**config.mk**
```make
export PLATFORM = asap7
export DESIGN_NAME = mult_seq_flat
export DESIGN_NICKNAME = d
export VERILOG_FILES = /design/src/rtl/mult_seq_if.sv /design/src/rtl/mult_seq.sv /design/src/flat_wrapper.sv
export SDC_FILE = /design/constraint.sdc
export NUM_CORES = 1
export LEC_CHECK = 0
export ABC_AREA = 1
export BUFFER_PORTS_ARGS = -buffer_cell BUFx2_ASAP7_75t_R
export CAP_MARGIN = 10
export CORE_ASPECT_RATIO = 0.5
export CORE_MARGIN = 1
export CORE_UTILIZATION = 40
export CORNER = WC
export DETAILED_ROUTE_END_ITERATION = 16
export SLEW_MARGIN = 5
export SYNTH_ARGS = -nofsm -noshare
export SYNTH_HDL_FRONTEND = slang
export SYNTH_SLANG_ARGS = --single-unit
```
**constraint.sdc**
```tcl
# times in ps, capacitances in fF
create_clock -name clk -period 555 [get_ports clk]
set_clock_uncertainty 15 [all_clocks]
set_input_delay 83.25 -clock clk [delete_from_list [all_inputs] [get_ports clk]]
set_output_delay 83.25 -clock clk [all_outputs]
set_load 1 [all_outputs]
```
**src/rtl/mult_seq_if.sv**
```systemverilog
// Handshake and operand/result bundle for the sequential multiplier.
// The master drives the request and operands; the slave returns result and status.
interface mult_seq_if #(
  parameter int WIDTH = 12
);
  logic             Start;
  logic [WIDTH-1:0] Multiplicand;
  logic [WIDTH-1:0] Multiplier;
  logic [WIDTH-1:0] Res;
  logic             Overflow;
  logic             Busy;
  logic             Ready;

  modport master (
    output Start, Multiplicand, Multiplier,
    input  Res, Overflow, Busy, Ready
  );

  modport slave (
    input  Start, Multiplicand, Multiplier,
    output Res, Overflow, Busy, Ready
  );
endinterface

```
**src/rtl/mult_seq.sv**
```systemverilog
// Unsigned radix-2 shift-add multiplier, one multiplier bit per cycle,
// with the product saturated to WIDTH bits and an overflow flag.
module mult_seq #(
  parameter int WIDTH = 12
) (
  input  logic        clk,
  input  logic        reset,
  mult_seq_if.slave   bus
);

  localparam int CNT_W = $clog2(WIDTH + 1);

  typedef enum logic [1:0] {
    IDLE = 2'd0,
    CALC = 2'd1,
    DONE = 2'd2
  } state_t;

  state_t             state_q,  state_d;
  logic [2*WIDTH-1:0] acc_q,    acc_d;
  logic [2*WIDTH-1:0] mcand_q,  mcand_d;
  logic [WIDTH-1:0]   mplier_q, mplier_d;
  logic [CNT_W-1:0]   cnt_q,    cnt_d;
  logic [WIDTH-1:0]   res_q,    res_d;
  logic               ovf_q,    ovf_d;
  logic [2*WIDTH-1:0] acc_next;

  always_comb begin
    state_d  = state_q;
    acc_d    = acc_q;
    mcand_d  = mcand_q;
    mplier_d = mplier_q;
    cnt_d    = cnt_q;
    res_d    = res_q;
    ovf_d    = ovf_q;
    acc_next = acc_q;

    unique case (state_q)
      IDLE: begin
        if (bus.Start) begin
          mcand_d  = {{WIDTH{1'b0}}, bus.Multiplicand};
          mplier_d = bus.Multiplier;
          acc_d    = '0;
          cnt_d    = '0;
          // A zero operand needs no iterations, so the result is known now.
          if ((bus.Multiplicand == '0) || (bus.Multiplier == '0)) begin
            state_d = DONE;
            res_d   = '0;
            ovf_d   = 1'b0;
          end else begin
            state_d = CALC;
          end
        end
      end

      CALC: begin
        acc_next = mplier_q[0] ? (acc_q + mcand_q) : acc_q;
        acc_d    = acc_next;
        mcand_d  = mcand_q << 1;
        mplier_d = mplier_q >> 1;
        cnt_d    = cnt_q + 1'b1;
        if (cnt_q == CNT_W'(WIDTH - 1)) begin
          state_d = DONE;
          if (acc_next[2*WIDTH-1:WIDTH] != '0) begin
            res_d = '1;
            ovf_d = 1'b1;
          end else begin
            res_d = acc_next[WIDTH-1:0];
            ovf_d = 1'b0;
          end
        end
      end

      DONE: begin
        state_d = IDLE;
      end

      default: begin
        state_d = IDLE;
      end
    endcase
  end

  always_ff @(posedge clk) begin
    if (reset) begin
      state_q  <= IDLE;
      acc_q    <= '0;
      mcand_q  <= '0;
      mplier_q <= '0;
      cnt_q    <= '0;
      res_q    <= '0;
      ovf_q    <= 1'b0;
    end else begin
      state_q  <= state_d;
      acc_q    <= acc_d;
      mcand_q  <= mcand_d;
      mplier_q <= mplier_d;
      cnt_q    <= cnt_d;
      res_q    <= res_d;
      ovf_q    <= ovf_d;
    end
  end

  assign bus.Res      = res_q;
  assign bus.Overflow = ovf_q;
  assign bus.Busy     = (state_q == CALC);
  assign bus.Ready    = (state_q == DONE);

endmodule

```
**src/flat_wrapper.sv**
```systemverilog
// flat-port wrapper written by rule: the top's interface ports become plain ports
module mult_seq_flat 
#(
  parameter int WIDTH = 12
)
  (clk, reset, bus_Start, bus_Multiplicand, bus_Multiplier, bus_Res, bus_Overflow, bus_Busy, bus_Ready);
  mult_seq_if #(.WIDTH(WIDTH)) bus_i ();
  input  logic clk;
  input  logic reset;
  input wire logic [$bits(bus_i.Start)-1:0] bus_Start;
  input wire logic [$bits(bus_i.Multiplicand)-1:0] bus_Multiplicand;
  input wire logic [$bits(bus_i.Multiplier)-1:0] bus_Multiplier;
  output wire logic [$bits(bus_i.Res)-1:0] bus_Res;
  output wire logic [$bits(bus_i.Overflow)-1:0] bus_Overflow;
  output wire logic [$bits(bus_i.Busy)-1:0] bus_Busy;
  output wire logic [$bits(bus_i.Ready)-1:0] bus_Ready;
  assign bus_i.Start = bus_Start;
  assign bus_i.Multiplicand = bus_Multiplicand;
  assign bus_i.Multiplier = bus_Multiplier;
  assign bus_Res = bus_i.Res;
  assign bus_Overflow = bus_i.Overflow;
  assign bus_Busy = bus_i.Busy;
  assign bus_Ready = bus_i.Ready;
  mult_seq #(.WIDTH(WIDTH)) u_core (.clk(clk), .reset(reset), .bus(bus_i));
endmodule
```
==> results of run 1 <==
## worst min-delay path: cells and delay by family
| kind | cells | cell delay [ps] |
|---|---|---|
| buffers and inverters | 1 | 28 |
| AOI/OAI and AO/OA | 1 | 13 |
| and+or+nand+nor | 1 | 21 |
## state kept, by name (all words and copies together) (netlist names)
name	cells
u_core.cnt_q	4
u_core.state_q	2
u_core.bus.Overflow	1
u_core.mcand_q	24
u_core.bus.Res	12
u_core.acc_q	24
u_core.mplier_q	12
## cells in the mapped netlist, types with 4 or more instances
master and count:
OR2x2 9, AND2x2 60, XNOR2x1 6, NOR2x1 75
INVx1 96, OAI21x1 36, NOR3x1 4, DFFHQNx1 79
OR4x1 5, NOR2x2 4, AOI21x1 60, XOR2x2 29
OA21x2 31, AO32x1 14, AO21x1 76, BUFx2 45
NAND3x1 5, NAND2x1 61, XNOR2x2 8, AND3x1 16
OA211x2 11
## repair_timing
item	CTS	global route
pin swaps	2	5
gates resized for setup	1	2
endpoints found under the setup margin	14	20
hold buffers	0	0
setup buffers	4	8
## how the worst min path moves through the flow
stage | from | to | slack [ps] | cells past startpoint
final | bus_Start | u_core.state_q[0] | 11 | 3
after floorplan | u_core.bus.Overflow | u_core.bus.Overflow | 80 | 2
after detailed placement | u_core.bus.Res[9] | u_core.bus.Res[9] | 83 | 2
after CTS | bus_Start | u_core.state_q[0] | 8 | 3
after global routing | bus_Start | u_core.state_q[0] | 6 | 3
after global placement | u_core.bus.Res[2] | u_core.bus.Res[2] | 83 | 2
## kinds of logic (layout without fill, tap and decap cells)
group,count (synthesis),in the layout,synth area share
flops,79,79,0.268
buf+inv,146,287,0.0918
compound gates,232,232,0.286
simple gates,246,246,0.264
xor+xnor,44,44,0.0833
fa+ha+maj,4,4,0.00695
## metal layers
layer,GRT usage,vias up,part of all wire
M7,0,-,0
M6,0,0,0
M5,0.0131,0,0.018
M4,0.0202,46,0.069
M3,0.167,218,0.47
M2,0.199,3527,0.44
M1,-,2692,-
## layout make-up
type / count / area, um2
tap: 76 / 2.22
inverter: 99 / 4.45
clock buffer: 13 / 1.75
clock inverter: 3 / 0.262
timing repair buffer: 172 / 13.2
fill: 1134 / 112
sequential: 79 / 23.1
multi-input combinational: 526 / 55.0
## power by group
part	internal (mW)	switching [mW]	total (mW)
Clock	0.0490	0.0500	0.0991
Sequential	0.145	0.00809	0.154
Combinational	0.0486	0.0535	0.103
Total	0.243	0.112	0.356
## per-stage QoR
stage	instance area, um2	util	power [mW]
2_1_floorplan	86.0	-	0.238
3_5_place_dp	97.0	0.457	0.262
5_1_grt	99.9	0.471	0.367
6_report	99.9	0.471	0.356
4_1_cts	99.3	0.468	0.357
3_3_place_gp	97.0	0.457	0.261
==> run_results.csv, run 1 <==
group,metric,value,unit
die,fp.dieW,22.7,um
worst_setup_path,slowest_delay,117,ps
sta,min_period,603,ps
pwr,p_per_area,3560,nW/um2
global_routing,first_global_vias,6065,
sta,slew_violations,0,
placed_design,place_ws,-52.5,ps
synthesis,ys.flop_type,"DFFHQNx1",
worst_setup_path,crit_arrival,662,ps
drt,drcViolationCount,0,
drt,vias,6483,
final_layout,drive_above_1_share,0.397,
pwr,ir_worst_vdd,1.84,mV
die,chipHeight,12.4,um
drt,wl_m2,814,um
sta,setup_viol,14,
synthesis,async_flop_share,0,
worst_setup_path,worstRegToRegCells,15,
final_layout,areaGrowthSynthToFinish,16.2,%
worst_setup_path,worst-path-max-fanout,13,
drt,m3_length,883,um
worst_setup_path,reg2reg_to,"u_core.bus.Res[7]",
placed_design,dp_hpwl,1410,um
cts,cts_tree,"done",
worst_setup_path,endpoint_kind,"flip-flop",
cts,cts_buffers,9,
cts,cts_root_buf,"BUFx4",
worst_setup_path,cp_num_cells,15,
synthesis,synth_nets,779,
final_layout,n_antenna_cell,0,
worst_setup_path,startpoint_type,"flip-flop",
final_layout,nNetsFinal,915,
worst_setup_path,endpoint,"u_core.bus.Res[7]",
worst_setup_path,cp_data_required_time,614,ps
die,ios,42,
worst_setup_path,crit_path_cell_trace,"XNOR2x1, NOR2x1, AND2x2, INVx2, NOR2x1, INVx1, AOI21x1, AND2x2, OAI21x1, AOI21x1, NOR2x1, NAND3x1, OAI21x1, BUFx6f, AOI21x1",
sta,period_share,1.09,
cts,numClockSinks,79,
job,drv_cap,0,
placed_design,gp_congestion,0.556,
synthesis,synth.yosys.seq_area_share,0.268,
drt,drt-total-wl,1860,um
worst_setup_path,critPathSlowestCell,"DFFHQNx1",
status,violations,"setup timing",
cts,cts_buffer_depth,2,
synthesis,netlist_area,86.0,um2
sta,tightest_slew,218,ps
synthesis,ys_top_cells_by_area,"DFFHQNx1 (27%), AOI21x1 (8.1%), AO21x1 (7.7%)",
worst_setup_path,cp_top_family,"simple AND/OR/NAND/NOR gates",
synthesis,syn_area_per_cell,0.114,um2
cts,clk_pin_slew,40,ps
cts,cts_max_level,3,
sta,holdWs,10.5,ps
global_routing,overflow,0,
placed_design,place_inst,940,
cts,insertion_delay,98,ps
worst_setup_path,crit_start,"u_core.mcand_q[5]",
die,die_area,281,um2
worst_setup_path,critPathBufInv,3,
drt,wl_m4,128,um
die,core,212,um2
drt,viasPerCell,6.70,
global_routing,grt_max_degree,40,
sta,rsz0062_at_grt,"yes",
status,status,"complete, but fails checks",
worst_hold_path,hold_path_class,"in -> reg",
final_layout,final_common_cell,"BUFx2",
sta,fmax,1.66,GHz
synthesis,synth_seq_cells,79,
worst_setup_path,r2r_start,"u_core.mcand_q[5]",
synthesis,yosysWarningCount,1,
sta,finalHoldViolations,0,
global_routing,grt_pass1_wl,2940,um
global_routing,track_usage,0.0824,
synthesis,synth_top_area_cell,"DFFHQNx1",
worst_setup_path,crit_type,"reg -> reg",
drt,postRouteAntennaNets,0,
sta,setup_tns,-599,ps
synthesis,synth_top_area_frac,0.268,
drt,post_drt_wl_per_cell,1.92,um
drt,drtIter0Drc,128,
final_layout,layout.cells.non_filler,968,
pwr,p_leak,1380,nW
final_layout,final_cell_mix,"BUFx2 (146), INVx1 (91), DFFHQNx1 (78)",
synthesis,ys_types,34,
placed_design,io_buffers,41,
synthesis,synthesis.instances,751,
worst_setup_path,reg2reg_slack,-48,ps
sta,layout_setup_ws,-48.5,ps
die,initial_core_util,0.405,
drt,drt_pass1_iterations,4,
sta,max_slew_margin,0.320,
die,rows,38,
No activity file was read; power rests on OpenSTA's default activity.
==> run 2, diff against run 1 <==
--- a/config.mk
+++ b/config.mk
@@ -5,7 +5,6 @@
 export SDC_FILE = /design/constraint.sdc
 export NUM_CORES = 1
 export LEC_CHECK = 0
-export ABC_AREA = 1
 export BUFFER_PORTS_ARGS = -buffer_cell BUFx2_ASAP7_75t_R
 export CAP_MARGIN = 10
 export CORE_ASPECT_RATIO = 0.5
@@ -13,6 +12,7 @@
 export CORE_UTILIZATION = 40
 export CORNER = WC
 export DETAILED_ROUTE_END_ITERATION = 16
+export GPL_TIMING_DRIVEN = 0
 export SLEW_MARGIN = 5
 export SYNTH_ARGS = -nofsm -noshare
 export SYNTH_HDL_FRONTEND = slang
==> run 2 against run 1 <==
Effect of this change: largest cell class unchanged; via count increased by 13%; maximum frequency decreased by 16%; synthesized cell count decreased by 3.6%; wire length increased by 22%; design area increased by 7.5%; sequential power decreased by 3%; the flow still finishes with violations (setup timing); combinational power decreased by 9%.
==> run_results.csv, run 2 <==
group,metric,value,unit
synthesis,netlist_area,93.6,um2
die,initial_core_util,0.412,
cts,cts_tree,"done",
drt,m3_length,1020,um
worst_hold_path,hold_depth,3,
placed_design,io_buffers,40,
drt,vias,7333,
global_routing,grt_pass1_wl,3450,um
synthesis,synth_top_area_cell,"DFFHQNx1",
synthesis,synthesis.instances,724,
final_layout,fin_util,0.472,
die,core,227,um2
worst_setup_path,crit_type,"reg -> reg",
sta,max_slew_margin,0.616,
die,rows,39,
synthesis,synth.most_common_cell,"DFFHQNx1",
status,violations,"setup timing",
job,drv_cap,0,
global_routing,grt_max_degree,16,
final_layout,final_common_cell,"BUFx2",
sta,setup_viol,24,
cts,cts_max_level,3,
sta,fmax,1.38,GHz
synthesis,ys_top_cells_by_count,"DFFHQNx1 (79), NAND2x1 (60), AND2x2 (59), BUFx2 (58), INVx1 (54)",
worst_setup_path,worst-path-max-fanout,6,
worst_setup_path,reg2reg_slack,-167,ps
final_layout,n_antenna_cell,0,
cts,cts_buffer_depth,2,
synthesis,async_flop_share,0,
final_layout,drive_above_1_share,0.483,
pwr,ir_worst_vdd,1.94,mV
drt,wl_m2,1010,um
placed_design,gp_congestion,0.573,
synthesis,synth_nets,752,
worst_setup_path,worstRegToRegCells,12,
final_layout,nNetsFinal,849,
worst_setup_path,crit_arrival,785,ps
sta,layout_setup_ws,-167,ps
global_routing,first_global_vias,6435,
synthesis,ys_types,41,
die,die_area,303,um2
worst_hold_path,holdPathEnd,"u_core.mplier_q[11]",
synthesis,synth_seq_cells,79,
synthesis,syn_area_per_cell,0.129,um2
sta,slew_violations,0,
worst_setup_path,cp_data_required_time,618,ps
worst_setup_path,r2r_start,"u_core.acc_q[8]",
drt,drt_pass1_iterations,4,
sta,min_period,722,ps
cts,numClockSinks,79,
pwr,p_leak,1460,nW
pwr,finalPower,0.382,mW
die,fp.dieW,23.6,um
sta,tightest_slew,123,ps
cts,insertion_delay,82,ps
pwr,p_per_area,3550,nW/um2
drt,post_drt_wl_per_cell,2.50,um
die,chipHeight,12.8,um
sta,rsz0062_at_grt,"yes",
cts,cts_root_buf,"BUFx8",
drt,viasPerCell,8.11,
worst_hold_path,hp-start,"bus_Multiplier[11]",
worst_setup_path,reg2reg_to,"u_core.bus.Res[3]",
worst_hold_path,hold_path_class,"in -> reg",
final_layout,top_regs,"u_core.acc_q x24, u_core.mcand_q x24",
cts,cts_buffers,9,
drt,drtIter0Drc,242,
worst_setup_path,startpoint_type,"flip-flop",
final_layout,areaGrowthSynthToFinish,14.7,%
synthesis,synth.yosys.seq_area_share,0.246,
final_layout,final_cell_mix,"BUFx2 (109), DFFHQNx1 (79), NAND2x1 (59), AND2x2 (59), INVx1 (52)",
global_routing,track_usage,0.0910,
synthesis,yosysWarningCount,1,
die,ios,42,
drt,drt-total-wl,2260,um
synthesis,synth_top_area_frac,0.246,
cts,clk_pin_slew,28,ps
synthesis,ys.flop_type,"DFFHQNx1",
global_routing,overflow,0,
drt,postRouteAntennaNets,0,
drt,wl_m4,169,um
sta,period_share,1.30,
cts,cts-hold-fix-buffers,0,
sta,finalHoldViolations,0,
drt,drcViolationCount,0,
synthesis,ys_top_cells_by_area,"DFFHQNx1 (25%), AOI211x1 (9.2%), NAND2x1 (5.6%)",
worst_setup_path,endpoint_kind,"flip-flop",
status,status,"complete, but fails checks",
placed_design,dp_hpwl,1680,um
sta,holdWs,49.5,ps
==> run 2: cell types whose count changed in the layout (fill, tap and decap cells not counted), sizes merged, moves of 13 or more <==
cell	change
AOI21	-51
NOR2	-51
INV	-48
OAI22	+18
OA211	+25
BUF	-18
AOI211	+47
AO21	-56
OAI21	-21
OA31	+13
==> run 2: how the worst max path moves through the flow <==
stage,start,endpoint,slack (ps)
finish,u_core.acc_q[8],u_core.bus.Res[3],-167
global route,u_core.acc_q[0],u_core.bus.Overflow,-180
CTS,u_core.acc_q[0],u_core.bus.Overflow,-160
detailed placement,u_core.mcand_q[0],u_core.bus.Res[1],-227
global placement,u_core.mcand_q[0],u_core.bus.Res[0],-223
floorplan,u_core.mcand_q[0],u_core.bus.Res[0],-149
==> run 2: layer usage <==
| layer | vias up | track usage | share of wire |
|---|---|---|---|
| M1 | 2786 | - | - |
| M2 | 4102 | 0.232 | 0.45 |
| M3 | 389 | 0.169 | 0.45 |
| M4 | 56 | 0.0217 | 0.075 |
| M5 | 0 | 0.0212 | 0.027 |
| M6 | 0 | 0 | 0 |
| M7 | - | 0 | 0 |
==> run 2: worst max-delay path, cell delays in order, from the launching register on <==
cell and delay [ps]:
DFFHQNx1 81, BUFx6f 35, XOR2x1 63, AND2x4 45
AND5x2 66, AOI211x1 47, BUFx3 46, OA211x2 48
AO21x1 36, XNOR2x2 42, OR5x1 95, BUFx3 53
OA31x2 38
==> run 2: where the power goes <==
group          switching [mW]  leakage [nW]  internal, mW
Clock                  0.0556          62.3        0.0834
Combinational          0.0519          1190        0.0405
Sequential            0.00486           208         0.144
Total                   0.112          1460         0.268
==> run 2: area by class of cell <==
type,instances,area (um2)
fillers,1150,120
plain buffers,68,6.15
multi-input cells,523,63.1
inverters,54,2.41
well taps,78,2.27
clock buffers,13,2.77
flip-flops and latches,79,23.0
clock inverters,3,0.962
repair buffers,86,6.69
==> run 2: per-stage QoR <==
stage / std cells / worst slack (ps) / cell area, um2 / TNS, ps
4_1_cts: 889 / -160 / 106 / -2279
2_1_floorplan: 724 / -149 / 93.8 / -2056
3_5_place_dp: 842 / -227 / 99.0 / -3444
5_1_grt: 904 / -180 / 107 / -2742
3_3_place_gp: 842 / -223 / 99.0 / -3336
6_report: 904 / -167 / 107 / -2418
==> run 2: cells by family after synthesis <==
| kind of cell | count (synthesis) | synth area share |
|---|---|---|
| AOI/OAI and AO/OA | 224 | 0.333 |
| and+or+nand+nor | 235 | 0.231 |
| adders and majority gates | 15 | 0.0218 |
| buffers and inverters | 122 | 0.0832 |
| DFF | 79 | 0.246 |
| xor gates and xnor gates | 49 | 0.0844 |
==> run 2: repair_timing <==
| action | 4_1_cts | 5_1_grt |
|---|---|---|
| setup buffers | 30 | 15 |
| gates cloned | 1 | 0 |
| gates resized for setup | 30 | 10 |
| endpoints found under the setup margin | 28 | 29 |
| pin swaps | 15 | 14 |
==> run 3, diff against run 2 <==
--- a/config.mk
+++ b/config.mk
@@ -13,6 +13,7 @@
 export CORNER = WC
 export DETAILED_ROUTE_END_ITERATION = 16
 export GPL_TIMING_DRIVEN = 0
+export REMOVE_ABC_BUFFERS = 1
 export SLEW_MARGIN = 5
 export SYNTH_ARGS = -nofsm -noshare
 export SYNTH_HDL_FRONTEND = slang
==> constraint.sdc (replaced) <==
# times in ps, capacitances in fF
create_clock -name clk -period 555 [get_ports clk]
set_clock_uncertainty 15 [all_clocks]
set_input_delay 83.25 -clock clk [delete_from_list [all_inputs] [get_ports clk]]
set_output_delay 83.25 -clock clk [all_outputs]
set_load 0.5 [all_outputs]
==> run 3 against run 2 <==
Effect of this change: the flow still finishes with violations (setup timing); first-iteration DRC count is 29% lower; utilization down 0.88 points; via count is 4.3% lower; combinational power decreased by 5.7%; critical path depth unchanged; worst setup slack better by 26 ps; non-clock buffer count down 21; sequential power rose by 3%; final cell count fell by 2.2%; design area is 1.9% lower; worst hold slack worse by 13 ps; die area did not move; critical path type unchanged.
==> run_results.csv, run 3 (synthesis results as in run 2) <==
group,metric,value,unit
drt,drcViolationCount,0,
status,violations,"setup timing",
final_layout,top_regs,"u_core.acc_q x24, u_core.mcand_q x24",
die,chipHeight,12.8,um
global_routing,grt_util_m3,0.161,
placed_design,gp_congestion,0.574,
placed_design,dp_hpwl,1420,um
worst_setup_path,crit_path_cell_trace,"NOR2x1, FAx1, MAJx2, OA211x2, NOR2x2, AOI211x1, XNOR2x1, OR3x1, AO221x1, OR5x2, BUFx6f, OA31x2",
cts,clk_pin_slew,27,ps
worst_setup_path,worstRegToRegCells,12,
sta,slew_violations,0,
worst_setup_path,slowest_delay,94,ps
global_routing,grt_use_m2,0.201,
drt,vias,7019,
die,die_area,303,um2
pwr,finalPower,0.351,mW
final_layout,final_cell_mix,"BUFx2 (97), DFFHQNx1 (60), NAND2x1 (59), AND2x2 (59)",
global_routing,grt_max_degree,43,
worst_setup_path,reg2reg_slack,-141,ps
die,rows,39,
cts,cts_tree,"done",
drt,wl_m4,149,um
final_layout,final_common_cell,"BUFx2",
worst_setup_path,critPathBufInv,1,
sta,rsz0062_at_grt,"yes",
pwr,p_per_area,3330,nW/um2
die,fp.dieW,23.6,um
global_routing,first_global_vias,6216,
sta,layout_setup_ws,-141,ps
placed_design,io_buffers,41,
worst_setup_path,crit_arrival,755,ps
sta,holdWs,36.3,ps
die,initial_core_util,0.412,
sta,max_slew_margin,0.139,
pwr,p_leak,1420,nW
global_routing,grt-busiest-layer,"M2",
sta,min_period,696,ps
cts,cts_root_buf,"BUFx8",
worst_hold_path,hp-start,"reset",
cts,numClockSinks,79,
worst_hold_path,holdPathEnd,"u_core.acc_q[11]",
worst_setup_path,cp_data_required_time,613,ps
cts,cts_max_level,3,
drt,viasPerCell,7.94,
drt,wl_m2,869,um
global_routing,grt_pass1_wl,3190,um
drt,m3_length,983,um
global_routing,track_usage,0.0819,
sta,setup_viol,26,
sta,finalHoldViolations,0,
worst_setup_path,crit_type,"reg -> reg",
die,ios,42,
drt,drt_pass1_iterations,4,
sta,period_share,1.25,
final_layout,nNetsFinal,829,
worst_hold_path,hold_path_class,"in -> reg",
drt,postRouteAntennaNets,0,
final_layout,drive_above_1_share,0.496,
drt,drt-total-wl,2040,um
drt,post_drt_wl_per_cell,2.31,um
worst_setup_path,cp_top_family,"compound AO/OA/AOI/OAI gates",
cts,cts_buffers,9,
worst_hold_path,hold_depth,2,
status,status,"complete, but fails checks",
sta,tightest_slew,275,ps
global_routing,overflow,0,
worst_setup_path,startpoint_type,"flip-flop",
global_routing,grt_use_m4,0.0188,
drt,drtIter0Drc,173,
worst_setup_path,r2r_start,"u_core.mcand_q[0]",
cts,insertion_delay,80,ps
sta,fmax,1.44,GHz
final_layout,n_antenna_cell,0,
worst_setup_path,endpoint_kind,"flip-flop",
pwr,ir_worst_vdd,1.67,mV
die,core,227,um2
worst_setup_path,worst-path-max-fanout,13,
final_layout,areaGrowthSynthToFinish,12.6,%
job,drv_cap,0,
worst_setup_path,reg2reg_to,"u_core.bus.Res[2]",
cts,cts_buffer_depth,2,
worst_setup_path,critPathSlowestCell,"DFFHQNx1",
run 3: cell count changes in the layout (fill, tap and decap cells not counted), moves of 2 or more:
cell          previous run  this run
BUFx3                   27        13
INVx3                    1         3
BUFx24                   2         0
DFFHQNx2                 0        19
INVx2                    1         3
DFFHQNx1                79        60
BUFx2                  109        97
INVx1                   52        49
AND4x2                   3         0
CKINVDCx5p33             2         0
BUFx6f                  15        19
INVx6                    0         3
AND4x1                   9        12
run 3: what timing repair did:
action | 4_1_cts | 5_1_grt
resized for setup | 24 | 14
pin swaps | 16 | 13
hold buffers | 0 | 0
endpoints found under the setup margin | 42 | 31
setup buffers | 29 | 44
cloned | 1 | 0
endpoints found under the hold margin | 0 | 0
run 3: per-layer routing:
metal  share of wire  up-vias
M4             0.073       48
M1                 -     2748
M7                 0        -
M3              0.48      299
M2              0.43     3924
M5             0.020        0
M6                 0        0
run 3: how the worst max path moves through the flow:
stage	startpoint	end	depth (start not counted)
finish	u_core.mcand_q[0]	u_core.bus.Res[2]	12
floorplan	u_core.state_q[1]	u_core.bus.Res[0]	7
global placement	u_core.state_q[1]	u_core.bus.Res[10]	7
detailed placement	u_core.state_q[0]	u_core.bus.Res[2]	9
global route	u_core.mcand_q[0]	u_core.bus.Res[2]	12
CTS	u_core.mcand_q[0]	u_core.bus.Res[2]	12
run 3: area by class of cell:
class                   instances  area, um2
well taps                      78       2.27
fillers                      1171        122
clock buffers                  11       1.85
inverters                      54       2.48
flip-flops and latches         79       23.3
clock inverters                 5      0.496
multi-input cells             524       63.2
repair buffers                133       11.8
run 3: stage by stage:
step	area (um2)	TNS (ps)	worst slack, ps	std cells	utilization
final	105	-2219	-141	884	0.464
after global routing	105	-2575	-152	884	0.464
after CTS	102	-2229	-140	840	0.448
after detailed placement	96.5	-6999	-427	794	0.424
after global placement	93.5	-35719	-990	775	0.411
after floorplan	88.2	-18786	-644	656	-
run 3: worst register-to-register path, delay by kind of cell (launching register included):
kind / cells / stage delay, ps
buf+inv: 1 / 39
simple gates: 4 / 188
fa+ha+maj: 2 / 91
flops: 1 / 94
xor+xnor: 1 / 50
compound gates: 4 / 213
run 3: power breakdown:
part,internal [mW],switching [mW],leakage [nW]
Clock,0.0548,0.0539,43.4
Combinational,0.0420,0.0451,1160
Sequential,0.145,0.00931,217
